File: config.mk
export PLATFORM = asap7
export DESIGN_NAME = byte_stream_ctrl_flat
export DESIGN_NICKNAME = d
export VERILOG_FILES = /design/src/rtl/byte_stream_pkg.sv /design/src/rtl/byte_stream_ctrl_if.sv /design/src/rtl/byte_hold_reg.sv /design/src/rtl/byte_stream_ctrl.sv /design/src/flat_wrapper.sv
export SDC_FILE = /design/constraint.sdc
export NUM_CORES = 1
export LEC_CHECK = 0
export ABC_CLOCK_PERIOD_IN_PS = 420
export CAP_MARGIN = 40
export CORE_MARGIN = 1.5
export CORE_UTILIZATION = 49
export CORNER = TC
export DETAILED_ROUTE_END_ITERATION = 16
export DONT_BUFFER_PORTS = 1
export HOLD_SLACK_MARGIN = 12.0
export PLACE_DENSITY = 0.64
export SYNTH_ARGS = -nofsm -noshare
export SYNTH_HDL_FRONTEND = slang
export SYNTH_SLANG_ARGS = --single-unit
File: constraint.sdc
# times in ps, capacitances in fF
create_clock -name clk -period 420 [get_ports clk]
set_input_delay 21 -clock clk [delete_from_list [all_inputs] [get_ports clk]]
set_output_delay 21 -clock clk [all_outputs]
set_load 1 [all_outputs]
File: src/rtl/byte_stream_pkg.sv
// Shared types and defaults for the ByteStreamer sequencer slice.
package byte_stream_pkg;
  localparam int unsigned BYTE_W_DEFAULT    = 8;
  localparam int unsigned FRAME_LEN_DEFAULT = 4;

  typedef enum logic [1:0] {
    IDLE  = 2'd0,
    SHIFT = 2'd1,
    DRAIN = 2'd2
  } state_t;
endpackage

File: src/rtl/byte_stream_ctrl_if.sv
// Downstream byte valid/ready channel; master drives data and valid.
interface byte_stream_ctrl_if
  import byte_stream_pkg::*;
#(
  parameter int unsigned BYTE_W = BYTE_W_DEFAULT
);
  logic [BYTE_W-1:0] byte_data;
  logic              byte_valid;
  logic              byte_ready;

  modport master (output byte_data, output byte_valid, input byte_ready);
  modport slave  (input byte_data, input byte_valid, output byte_ready);
endinterface

File: src/rtl/byte_hold_reg.sv
// One-deep holding register between the streamer and the byte consumer,
// with sticky overrun when a completed byte finds the slot still occupied.
module byte_hold_reg #(
  parameter int unsigned BYTE_W = 8
) (
  input  logic              clk,
  input  logic              rst_n,
  input  logic              i_capture,
  input  logic [BYTE_W-1:0] i_data,
  input  logic              i_ready,
  input  logic              i_clr_overrun,
  output logic [BYTE_W-1:0] o_data,
  output logic              o_valid,
  output logic              o_overrun,
  output logic              o_accept
);
  logic [BYTE_W-1:0] r_data;
  logic              r_valid;
  logic              r_overrun;
  logic              w_load;
  logic              w_drop;

  assign o_accept = r_valid && i_ready;
  // The slot frees on the same edge it is accepted, so accept+capture reloads.
  assign w_load   = i_capture && (!r_valid || i_ready);
  assign w_drop   = i_capture && r_valid && !i_ready;

  always_ff @(posedge clk or negedge rst_n) begin
    if (!rst_n) begin
      r_data    <= '0;
      r_valid   <= 1'b0;
      r_overrun <= 1'b0;
    end else begin
      if (w_load) begin
        r_data  <= i_data;
        r_valid <= 1'b1;
      end else if (o_accept) begin
        r_valid <= 1'b0;
      end
      if (w_drop)
        r_overrun <= 1'b1;
      else if (i_clr_overrun)
        r_overrun <= 1'b0;
    end
  end

  assign o_data    = r_data;
  assign o_valid   = r_valid;
  assign o_overrun = r_overrun;
endmodule

File: src/rtl/byte_stream_ctrl.sv
// ByteStreamer sequencer: gates serial bits into the streamer, counts bits
// and bytes per frame, and hands completed bytes to the holding register.
module byte_stream_ctrl
  import byte_stream_pkg::*;
#(
  parameter int unsigned BYTE_W    = BYTE_W_DEFAULT,
  parameter int unsigned FRAME_LEN = FRAME_LEN_DEFAULT,
  parameter int unsigned CNT_W     = $clog2(FRAME_LEN + 1)
) (
  input  logic                 clk,
  input  logic                 rst_n,
  input  logic                 i_frame_start,
  input  logic                 i_bit_valid,
  input  logic                 i_bit_in,
  output logic                 o_shift_enable,
  output logic                 o_serial_out,
  input  logic [BYTE_W-1:0]    i_parallel_in,
  byte_stream_ctrl_if.master   bs,
  output logic                 o_frame_done,
  output logic                 o_busy,
  output logic [CNT_W-1:0]     o_byte_cnt,
  output logic                 o_overrun,
  input  logic                 i_clr_overrun
);
  localparam int unsigned      BIT_W    = (BYTE_W > 1) ? $clog2(BYTE_W) : 1;
  localparam logic [BIT_W-1:0] BIT_LAST = BIT_W'(BYTE_W - 1);
  localparam logic [CNT_W-1:0] CNT_LAST = CNT_W'(FRAME_LEN - 1);

  state_t           r_state;
  logic [BIT_W-1:0] r_bit_cnt;
  logic [CNT_W-1:0] r_byte_cnt;
  logic             r_capture_pend;
  logic             r_frame_done;
  logic             w_shift;
  logic             w_byte_end;
  logic             w_accept;
  logic             w_frame_end;

  assign w_shift     = i_bit_valid && (r_state == SHIFT);
  assign w_byte_end  = w_shift && (r_bit_cnt == BIT_LAST);
  // Frame ends only once no byte is still waiting to be captured.
  assign w_frame_end = (r_state == DRAIN) && w_accept && !r_capture_pend;

  always_ff @(posedge clk or negedge rst_n) begin
    if (!rst_n) begin
      r_state        <= IDLE;
      r_bit_cnt      <= '0;
      r_byte_cnt     <= '0;
      r_capture_pend <= 1'b0;
      r_frame_done   <= 1'b0;
    end else begin
      r_capture_pend <= w_byte_end;
      r_frame_done   <= w_frame_end;
      case (r_state)
        IDLE: begin
          if (i_frame_start) begin
            r_state    <= SHIFT;
            r_bit_cnt  <= '0;
            r_byte_cnt <= '0;
          end
        end
        SHIFT: begin
          if (w_byte_end) begin
            r_bit_cnt  <= '0;
            r_byte_cnt <= r_byte_cnt + CNT_W'(1);
            if (r_byte_cnt == CNT_LAST)
              r_state <= DRAIN;
          end else if (w_shift) begin
            r_bit_cnt <= r_bit_cnt + BIT_W'(1);
          end
        end
        DRAIN: begin
          if (w_frame_end)
            r_state <= IDLE;
        end
        default: r_state <= IDLE;
      endcase
    end
  end

  byte_hold_reg #(.BYTE_W(BYTE_W)) u_hold (
    .clk           (clk),
    .rst_n         (rst_n),
    .i_capture     (r_capture_pend),
    .i_data        (i_parallel_in),
    .i_ready       (bs.byte_ready),
    .i_clr_overrun (i_clr_overrun),
    .o_data        (bs.byte_data),
    .o_valid       (bs.byte_valid),
    .o_overrun     (o_overrun),
    .o_accept      (w_accept)
  );

  assign o_shift_enable = w_shift;
  assign o_serial_out   = i_bit_in;
  assign o_frame_done   = r_frame_done;
  assign o_busy         = (r_state != IDLE);
  assign o_byte_cnt     = r_byte_cnt;
endmodule

File: src/flat_wrapper.sv
// flat-port wrapper written by rule: the top's interface ports become plain ports
module byte_stream_ctrl_flat import byte_stream_pkg::*;
#(
  parameter int unsigned BYTE_W    = BYTE_W_DEFAULT,
  parameter int unsigned FRAME_LEN = FRAME_LEN_DEFAULT,
  parameter int unsigned CNT_W     = $clog2(FRAME_LEN + 1)
)
  (clk, rst_n, i_frame_start, i_bit_valid, i_bit_in, o_shift_enable, o_serial_out, i_parallel_in, o_frame_done, o_busy, o_byte_cnt, o_overrun, i_clr_overrun, bs_byte_data, bs_byte_valid, bs_byte_ready);
  byte_stream_ctrl_if #(.BYTE_W(BYTE_W)) bs_i ();
  input  logic clk;
  input  logic rst_n;
  input  logic i_frame_start;
  input  logic i_bit_valid;
  input  logic i_bit_in;
  output logic o_shift_enable;
  output logic o_serial_out;
  input  logic [BYTE_W-1:0] i_parallel_in;
  output logic o_frame_done;
  output logic o_busy;
  output logic [CNT_W-1:0] o_byte_cnt;
  output logic o_overrun;
  input  logic i_clr_overrun;
  output wire logic [$bits(bs_i.byte_data)-1:0] bs_byte_data;
  output wire logic [$bits(bs_i.byte_valid)-1:0] bs_byte_valid;
  input wire logic [$bits(bs_i.byte_ready)-1:0] bs_byte_ready;
  assign bs_byte_data = bs_i.byte_data;
  assign bs_byte_valid = bs_i.byte_valid;
  assign bs_i.byte_ready = bs_byte_ready;
  byte_stream_ctrl #(.BYTE_W(BYTE_W), .FRAME_LEN(FRAME_LEN), .CNT_W(CNT_W)) u_core (.clk(clk), .rst_n(rst_n), .i_frame_start(i_frame_start), .i_bit_valid(i_bit_valid), .i_bit_in(i_bit_in), .o_shift_enable(o_shift_enable), .o_serial_out(o_serial_out), .i_parallel_in(i_parallel_in), .bs(bs_i), .o_frame_done(o_frame_done), .o_busy(o_busy), .o_byte_cnt(o_byte_cnt), .o_overrun(o_overrun), .i_clr_overrun(i_clr_overrun));
endmodule
==> results of run 1 <==
## final timing paths
check,start,endpoint,slack (ps),cells after the start
hold / removal,i_frame_start,u_core.r_bit_cnt[2],13,3
hold reg to reg,u_core.r_capture_pend,u_core.u_hold.o_valid,73,2
min in group asynchronous,rst_n,u_core.u_hold.o_data[4],24,4
max in group asynchronous,rst_n,u_core.r_bit_cnt[1],369,4
setup / recovery,u_core.r_state[1],u_core.o_byte_cnt[2],192,3
setup reg to reg,u_core.r_state[1],u_core.o_byte_cnt[2],192,3
## worst register-to-register path, stage by stage (launching register included)
cell	delay, ps
DFFASRHQNx1	96
AND5x2	58
AND3x1	36
AO221x2	26
## Yosys cell counts
cell         instances  share of area (%)
BUFx6f               1                1.0
INVx2                1               0.41
OR2x2                1               0.62
BUFx2                1               0.51
AND4x1               1               0.72
BUFx3                3                1.9
AO221x2              1                1.1
DFFASRHQNx1         20                 53
AO211x2              1                1.6
AO221x1              1                1.0
AND5x2               1                2.1
AO32x1               2                1.6
OR3x1                1               0.62
AND3x1               7                4.3
TIEHIx1              1               0.31
AO21x1              12                7.4
NAND2x1              1               0.62
AND2x2               4                2.5
OAI21x1              1               0.82
AND5x1               1               0.82
OA21x2               1               0.72
INVx1               21                6.5
NOR2x1              15                9.3
## metal layers
metal  vias to the layer above  part of all wire (%)  wire length [um]  GRT usage (%)
M7                           -                     0                 0              0
M6                           0                     0                 0              0
M5                           0                   7.1                19           2.40
M4                          21                    11                29           2.66
M3                          60                    49               131           10.1
M2                         560                    32                86           9.11
M1                         406                     -                 -              -
## power groups by stage
| stage | clock network [mW] | logic, mW | registers (mW) |
|---|---|---|---|
| 2_1_floorplan | 0 | 0.0860 | 0.102 |
| 3_3_place_gp | 0 | 0.0881 | 0.105 |
| 3_5_place_dp | 0 | 0.0888 | 0.105 |
| 4_1_cts | 0.0268 | 0.112 | 0.104 |
| 5_1_grt | 0.0284 | 0.119 | 0.106 |
| 6_report | 0.0262 | 0.112 | 0.104 |
## area by class of cell
cell class	count	area (um2)	share of cell area, %
Sequential cell	20	7.58	40.4
Clock inverter	1	0.0729	0.388
Inverter	22	0.977	5.21
Timing Repair Buffer	39	2.84	15.2
Tap cell	38	1.11	5.91
Multi-Input combinational cell	51	5.09	27.1
Clock buffer	3	0.219	1.17
Tie cell	20	0.875	4.66
## cells by family after synthesis
kind of cell	Yosys count	synth area share (%)
flops	20	53.5
simple gates	32	21.5
buf+inv	27	10.3
compound gates	19	14.4
other cells	1	0.309
## stage by stage
step,setup slack [ps],total power [mW],hold slack [ps],cells
after global placement,197,0.193,0.231,151
after global routing,186,0.253,12.2,194
final,192,0.242,13.4,194
after detailed placement,194,0.194,0.209,151
after floorplan,206,0.188,-0.163,118
after CTS,192,0.243,13.6,194
## state kept, by name, indices dropped and copies added, names as in the netlist
signal and flops:
u_core.r_bit_cnt 3, u_core.o_byte_cnt 3, u_core.u_hold.o_overrun 1, u_core.u_hold.o_valid 1, u_core.r_state 2, u_core.o_frame_done 1
u_core.r_capture_pend 1, u_core.u_hold.o_data 8
==> reports/results.txt, run 1 <==
Status = finished, final reports clean
Floorplan core area = 27.4 um2
Max Freq = 4380 MHz
CP cell instances = AND5x2, AND3x1, AO221x2
Final Core Density = 68.4%
IO Port Bufs = 0
Post-Route Setup TNS = 0 ps
Final wirelength = 267 um
# rows = 19
Layout net count = 172
Largest fanout on the critical path = 9
Final period utilization = 54.3%
Routed length per instance = 1.38 um
Placed Area = 15.6 um2
Largest net degree at the start of global routing = 21
Hold WC Path Type = primary input to register
Synth-to-layout area growth = 32.4%
Cell Area, Synth = 14.2 um2
Die Y = 8.38 um
Vias per inst = 5.40
Congestion Overflow GR = 0
CTS max path bufs = 2
CP bufs+invs = 0
Leak pwr = 11.5 nW
Critical path class = register to register
Max-cap violations = 0
Clk sinks = 20
Flops & latches, synth = 20
Crit path time final = 228 ps
Fin area = 18.8 um2
Die X = 8.38 um
Seq pwr share = 42.8%
Die area = 70.2 um2
Ratio of cells with drive above 1 in the final layout = 34.0%
Clock Power Share = 10.8%
FILL cells = 156
CP arrival = 262 ps
Worst vdd ir = 6.16 mV
Pwr dens = 12,900 nW/um2
Average size of a mapped cell = 0.143 um2
Highest-delay cell along the critical path = DFFASRHQNx1
Dpl hpwl = 186 um
CTS tree = built
Worst-Margin Slew = 85.0 ps
Cts repair resizes = 0
DR iter-0 viols = 7
Worst Path Required = 454 ps
Hold Violations, Final = 0
Antenna viol nets, final = 0
Worst rel slew slack = 73.4%
Cts hold-fix bufs = 39
Setup crit start kind = register
Crit path largest cell delay = 96 ps
Vias in the first global route = 1,045
Max Clock Skew = 4.90 ps
Global-route wire length before repair = 440 um
Top delay family on crit path = flip-flops
Drt pass-1 iters = 2
P_sw = 0.0909 mW
Num CTS Buffers = 3
Antenna diode count = 0
Post-CTS setup buffers = 0
Cell variety after synth = 23
Final Max Slew Viols = 0
Via count = 1,047
Worst skew pair latency = 47 ps
Gr usage total = 4.93%
I/O pin count = 32
Initial cell density of the core = 51.7%
Gate power share = 46.4%
Commonest non-fill, non-tap cells in the layout = BUFx2 (42), INVx1 (21), DFFASRHQNx1 (20), TIEHIx1 (20), NOR2x1 (15)
Power Internal = 0.151 mW
Commonest non-fill, non-tap cell in the layout = BUFx2
Clk root buf = BUFx2
Drt drc = 0
Critical Path Sink Type = register
Seq/Total Area, Yosys = 53.5%
H-tree levels = 1
Switching part of the total = 37.5%
Synth Warn # = 1
Unrepaired setup endpoints after global routing = false
Synthesized instance count = 99
Reg clk slew, reported paths = 36 ps
Routability cong. = 0.495
Final setup fails = 0
No activity file was read; power rests on OpenSTA's default activity.
==> run 2, diff against run 1 <==
--- a/config.mk
+++ b/config.mk
@@ -5,7 +5,8 @@
 export SDC_FILE = /design/constraint.sdc
 export NUM_CORES = 1
 export LEC_CHECK = 0
-export ABC_CLOCK_PERIOD_IN_PS = 420
+export ABC_AREA = 1
+export ABC_CLOCK_PERIOD_IN_PS = 200
 export CAP_MARGIN = 40
 export CORE_MARGIN = 1.5
 export CORE_UTILIZATION = 49
@@ -13,7 +14,7 @@
 export DETAILED_ROUTE_END_ITERATION = 16
 export DONT_BUFFER_PORTS = 1
 export HOLD_SLACK_MARGIN = 12.0
-export PLACE_DENSITY = 0.64
+export PLACE_DENSITY = 0.67
 export SYNTH_ARGS = -nofsm -noshare
 export SYNTH_HDL_FRONTEND = slang
 export SYNTH_SLANG_ARGS = --single-unit
==> constraint.sdc (replaced) <==
# times in ps, capacitances in fF
create_clock -name clk -period 200 [get_ports clk]
set_input_delay 10 -clock clk [delete_from_list [all_inputs] [get_ports clk]]
set_output_delay 10 -clock clk [all_outputs]
set_load 1 [all_outputs]
==> reports/results.txt, run 2 <==
Failing checks = negative setup slack
# rows = 20
Routed length per instance = 1.40 um
Crit path largest cell delay = 65 ps
Sequential Area = 7.58 um2
Hold Violations, Final = 0
Clk sinks = 20
WHS = 14.2 ps
IO Port Bufs = 0
Hold WC Path Type = primary input to register
Vias in the first global route = 1,137
Ratio of cells with drive above 1 in the final layout = 50.3%
Area leader, netlist = DFFASRHQNx1
Critical path class = register to register
FF-to-FF path depth = 9
Critical Path Sink Type = register
Worst vdd ir = 16.2 mV
Fin area = 22.7 um2
Commonest non-fill, non-tap cell in the layout = BUFx2
Via count = 1,183
CTS max path bufs = 2
Reg clk slew, reported paths = 35 ps
Post-synth top cells = INVx1 (22), DFFASRHQNx1 (20), NAND2x1 (12)
Dpl hpwl = 213 um
Cell variety after synth = 26
CP cell instances = BUFx6f, INVx4, NOR2x2, NAND2x2, BUFx6f, NAND2x2, INVx2, OAI21x1, AND2x2
Top cell type's share of synthesized area = 48.2%
Count leader, synth = INVx1
Post-Place Worst Slack = -11.4 ps
Hold depth = 4
CTS tree = built
Average size of a mapped cell = 0.143 um2
Worst-Margin Slew = 86.3 ps
Seq/Total Area, Yosys = 48.2%
Hold_sp = i_parallel_in[5]
Worst rel slew slack = 73.0%
Layout net count = 203
Floorplan core area = 30.3 um2
Largest fanout on the critical path = 3
Synthesized instance count = 110
R2r setup slk = -12 ps
Highest-delay cell along the critical path = DFFASRHQNx1
Die Y = 8.67 um
Setup crit start kind = register
Synth Warn # = 1
Cell Area, Synth = 15.7 um2
Die X = 8.67 um
Fin worst setup slack = -12.3 ps
H-tree levels = 1
Status = finished with violations
Final wirelength = 317 um
CP bufs+invs = 4
FILL cells = 151
Clk root buf = BUFx2
Total chip power = 0.587 mW
Max Clock Skew = 4.77 ps
Routability cong. = 0.507
Worst flop-to-flop path endpoint = u_core.r_bit_cnt[1]
Number of flip-flops in the largest register = 8
Vias per inst = 5.21
Ys flop type = DFFASRHQNx1
Final Max Slew Viols = 0
Die area = 75.1 um2
Drt pass-1 iters = 4
DR iter-0 viols = 21
Placed Area = 18.5 um2
Congestion Overflow GR = 0
Final period utilization = 106%
Initial cell density of the core = 51.9%
Flops & latches, synth = 20
Max-cap violations = 0
Multi-input logic area = 6.62 um2
Global-route wire length before repair = 515 um
Num CTS Buffers = 3
Hold Path End = u_core.u_hold.o_data[5]
Commonest non-fill, non-tap cells in the layout = BUFx2 (42), DFFASRHQNx1 (20), TIEHIx1 (20)
I/O pin count = 32
Pwr dens = 25,900 nW/um2
Asr flop ratio synth = 100%
Crit path time final = 212 ps
Max Freq = 4710 MHz
R2R Path Start = u_core.r_state[1]
Synth-to-layout area growth = 44.0%
Drt drc = 0
Top delay family on crit path = flip-flops
Antenna diode count = 0
Largest net degree at the start of global routing = 21
Leak pwr = 17.8 nW
Worst skew pair latency = 46 ps
Worst Path Required = 230 ps
Gr usage total = 5.12%
Unrepaired setup endpoints after global routing = true
CP arrival = 243 ps
Ranking of synthesized cells by area = DFFASRHQNx1 (48%), NAND2x1 (6.7%), OA21x2 (6.5%)
Antenna viol nets, final = 0
Final Core Density = 74.7%
Final setup fails = 7
## run 2: stage by stage
stage                     instances  setup TNS, ps
after CTS                       226          -50.6
after detailed placement        177          -46.4
final                           227          -65.3
after floorplan                 129          -61.7
after global routing            227           -113
after global placement          177          -23.2
## run 2: final cells by class
type                    instances  share of cell area (%)
clock buffers                   4                    1.74
multi-input cells              60                    29.2
tie cells                      20                    3.86
well taps                      40                    5.15
flip-flops and latches         20                    33.5
inverters                      25                    5.41
repair buffers                 58                    21.2
## run 2: layer usage
layer | global-route usage, % | wire [um] | up-vias
M4 | 2.02 | 34 | 24
M3 | 10.1 | 159 | 74
M7 | 0 | 0 | -
M1 | - | - | 470
M2 | 10.8 | 105 | 615
M6 | 0 | 0 | 0
M5 | 2.11 | 17 | 0
## run 2: what timing repair did
action | CTS | global route
pin swaps | 5 | 5
endpoints found under the setup margin | 8 | 14
setup buffers | 6 | 0
hold endpoints to repair | 40 | 0
hold buffers | 39 | 0
gates cloned | 0 | 1
gates resized for setup | 6 | 2
## run 2: worst max path at each step
| stage | startpoint | endpoint | slack (ps) | cells after the start |
|---|---|---|---|---|
| after floorplan | u_core.r_state[1] | u_core.o_byte_cnt[0] | -14 | 6 |
| after global placement | u_core.r_state[0] | u_core.o_byte_cnt[1] | -7 | 6 |
| after detailed placement | u_core.r_state[0] | u_core.o_byte_cnt[1] | -11 | 6 |
| after global routing | u_core.r_state[1] | u_core.r_bit_cnt[1] | -18 | 9 |
| after CTS | u_core.r_state[1] | u_core.r_bit_cnt[1] | -11 | 9 |
| final | u_core.r_state[1] | u_core.r_bit_cnt[1] | -12 | 9 |
## run 2: where the power goes
part           total, mW  switching (mW)  internal [mW]
sequential         0.210          0.0338          0.177
combinational      0.309           0.150          0.159
clock             0.0679          0.0357         0.0322
## run 2: cells by family (layout without fill, tap and decap cells)
family	Yosys count	count (layout)	share of synthesized area, %
xor gates and xnor gates	1	1	1.02
and+or+nand+nor	33	33	22.2
buffers and inverters	29	87	10.3
AOI/OAI and AO/OA	26	26	18.0
DFF	20	20	48.2
other	1	20	0.278
## run 2: worst min-delay path, cell delays in order
cell	delay, ps
BUFx2	15
BUFx2	17
BUFx2	17
OA21x2	22
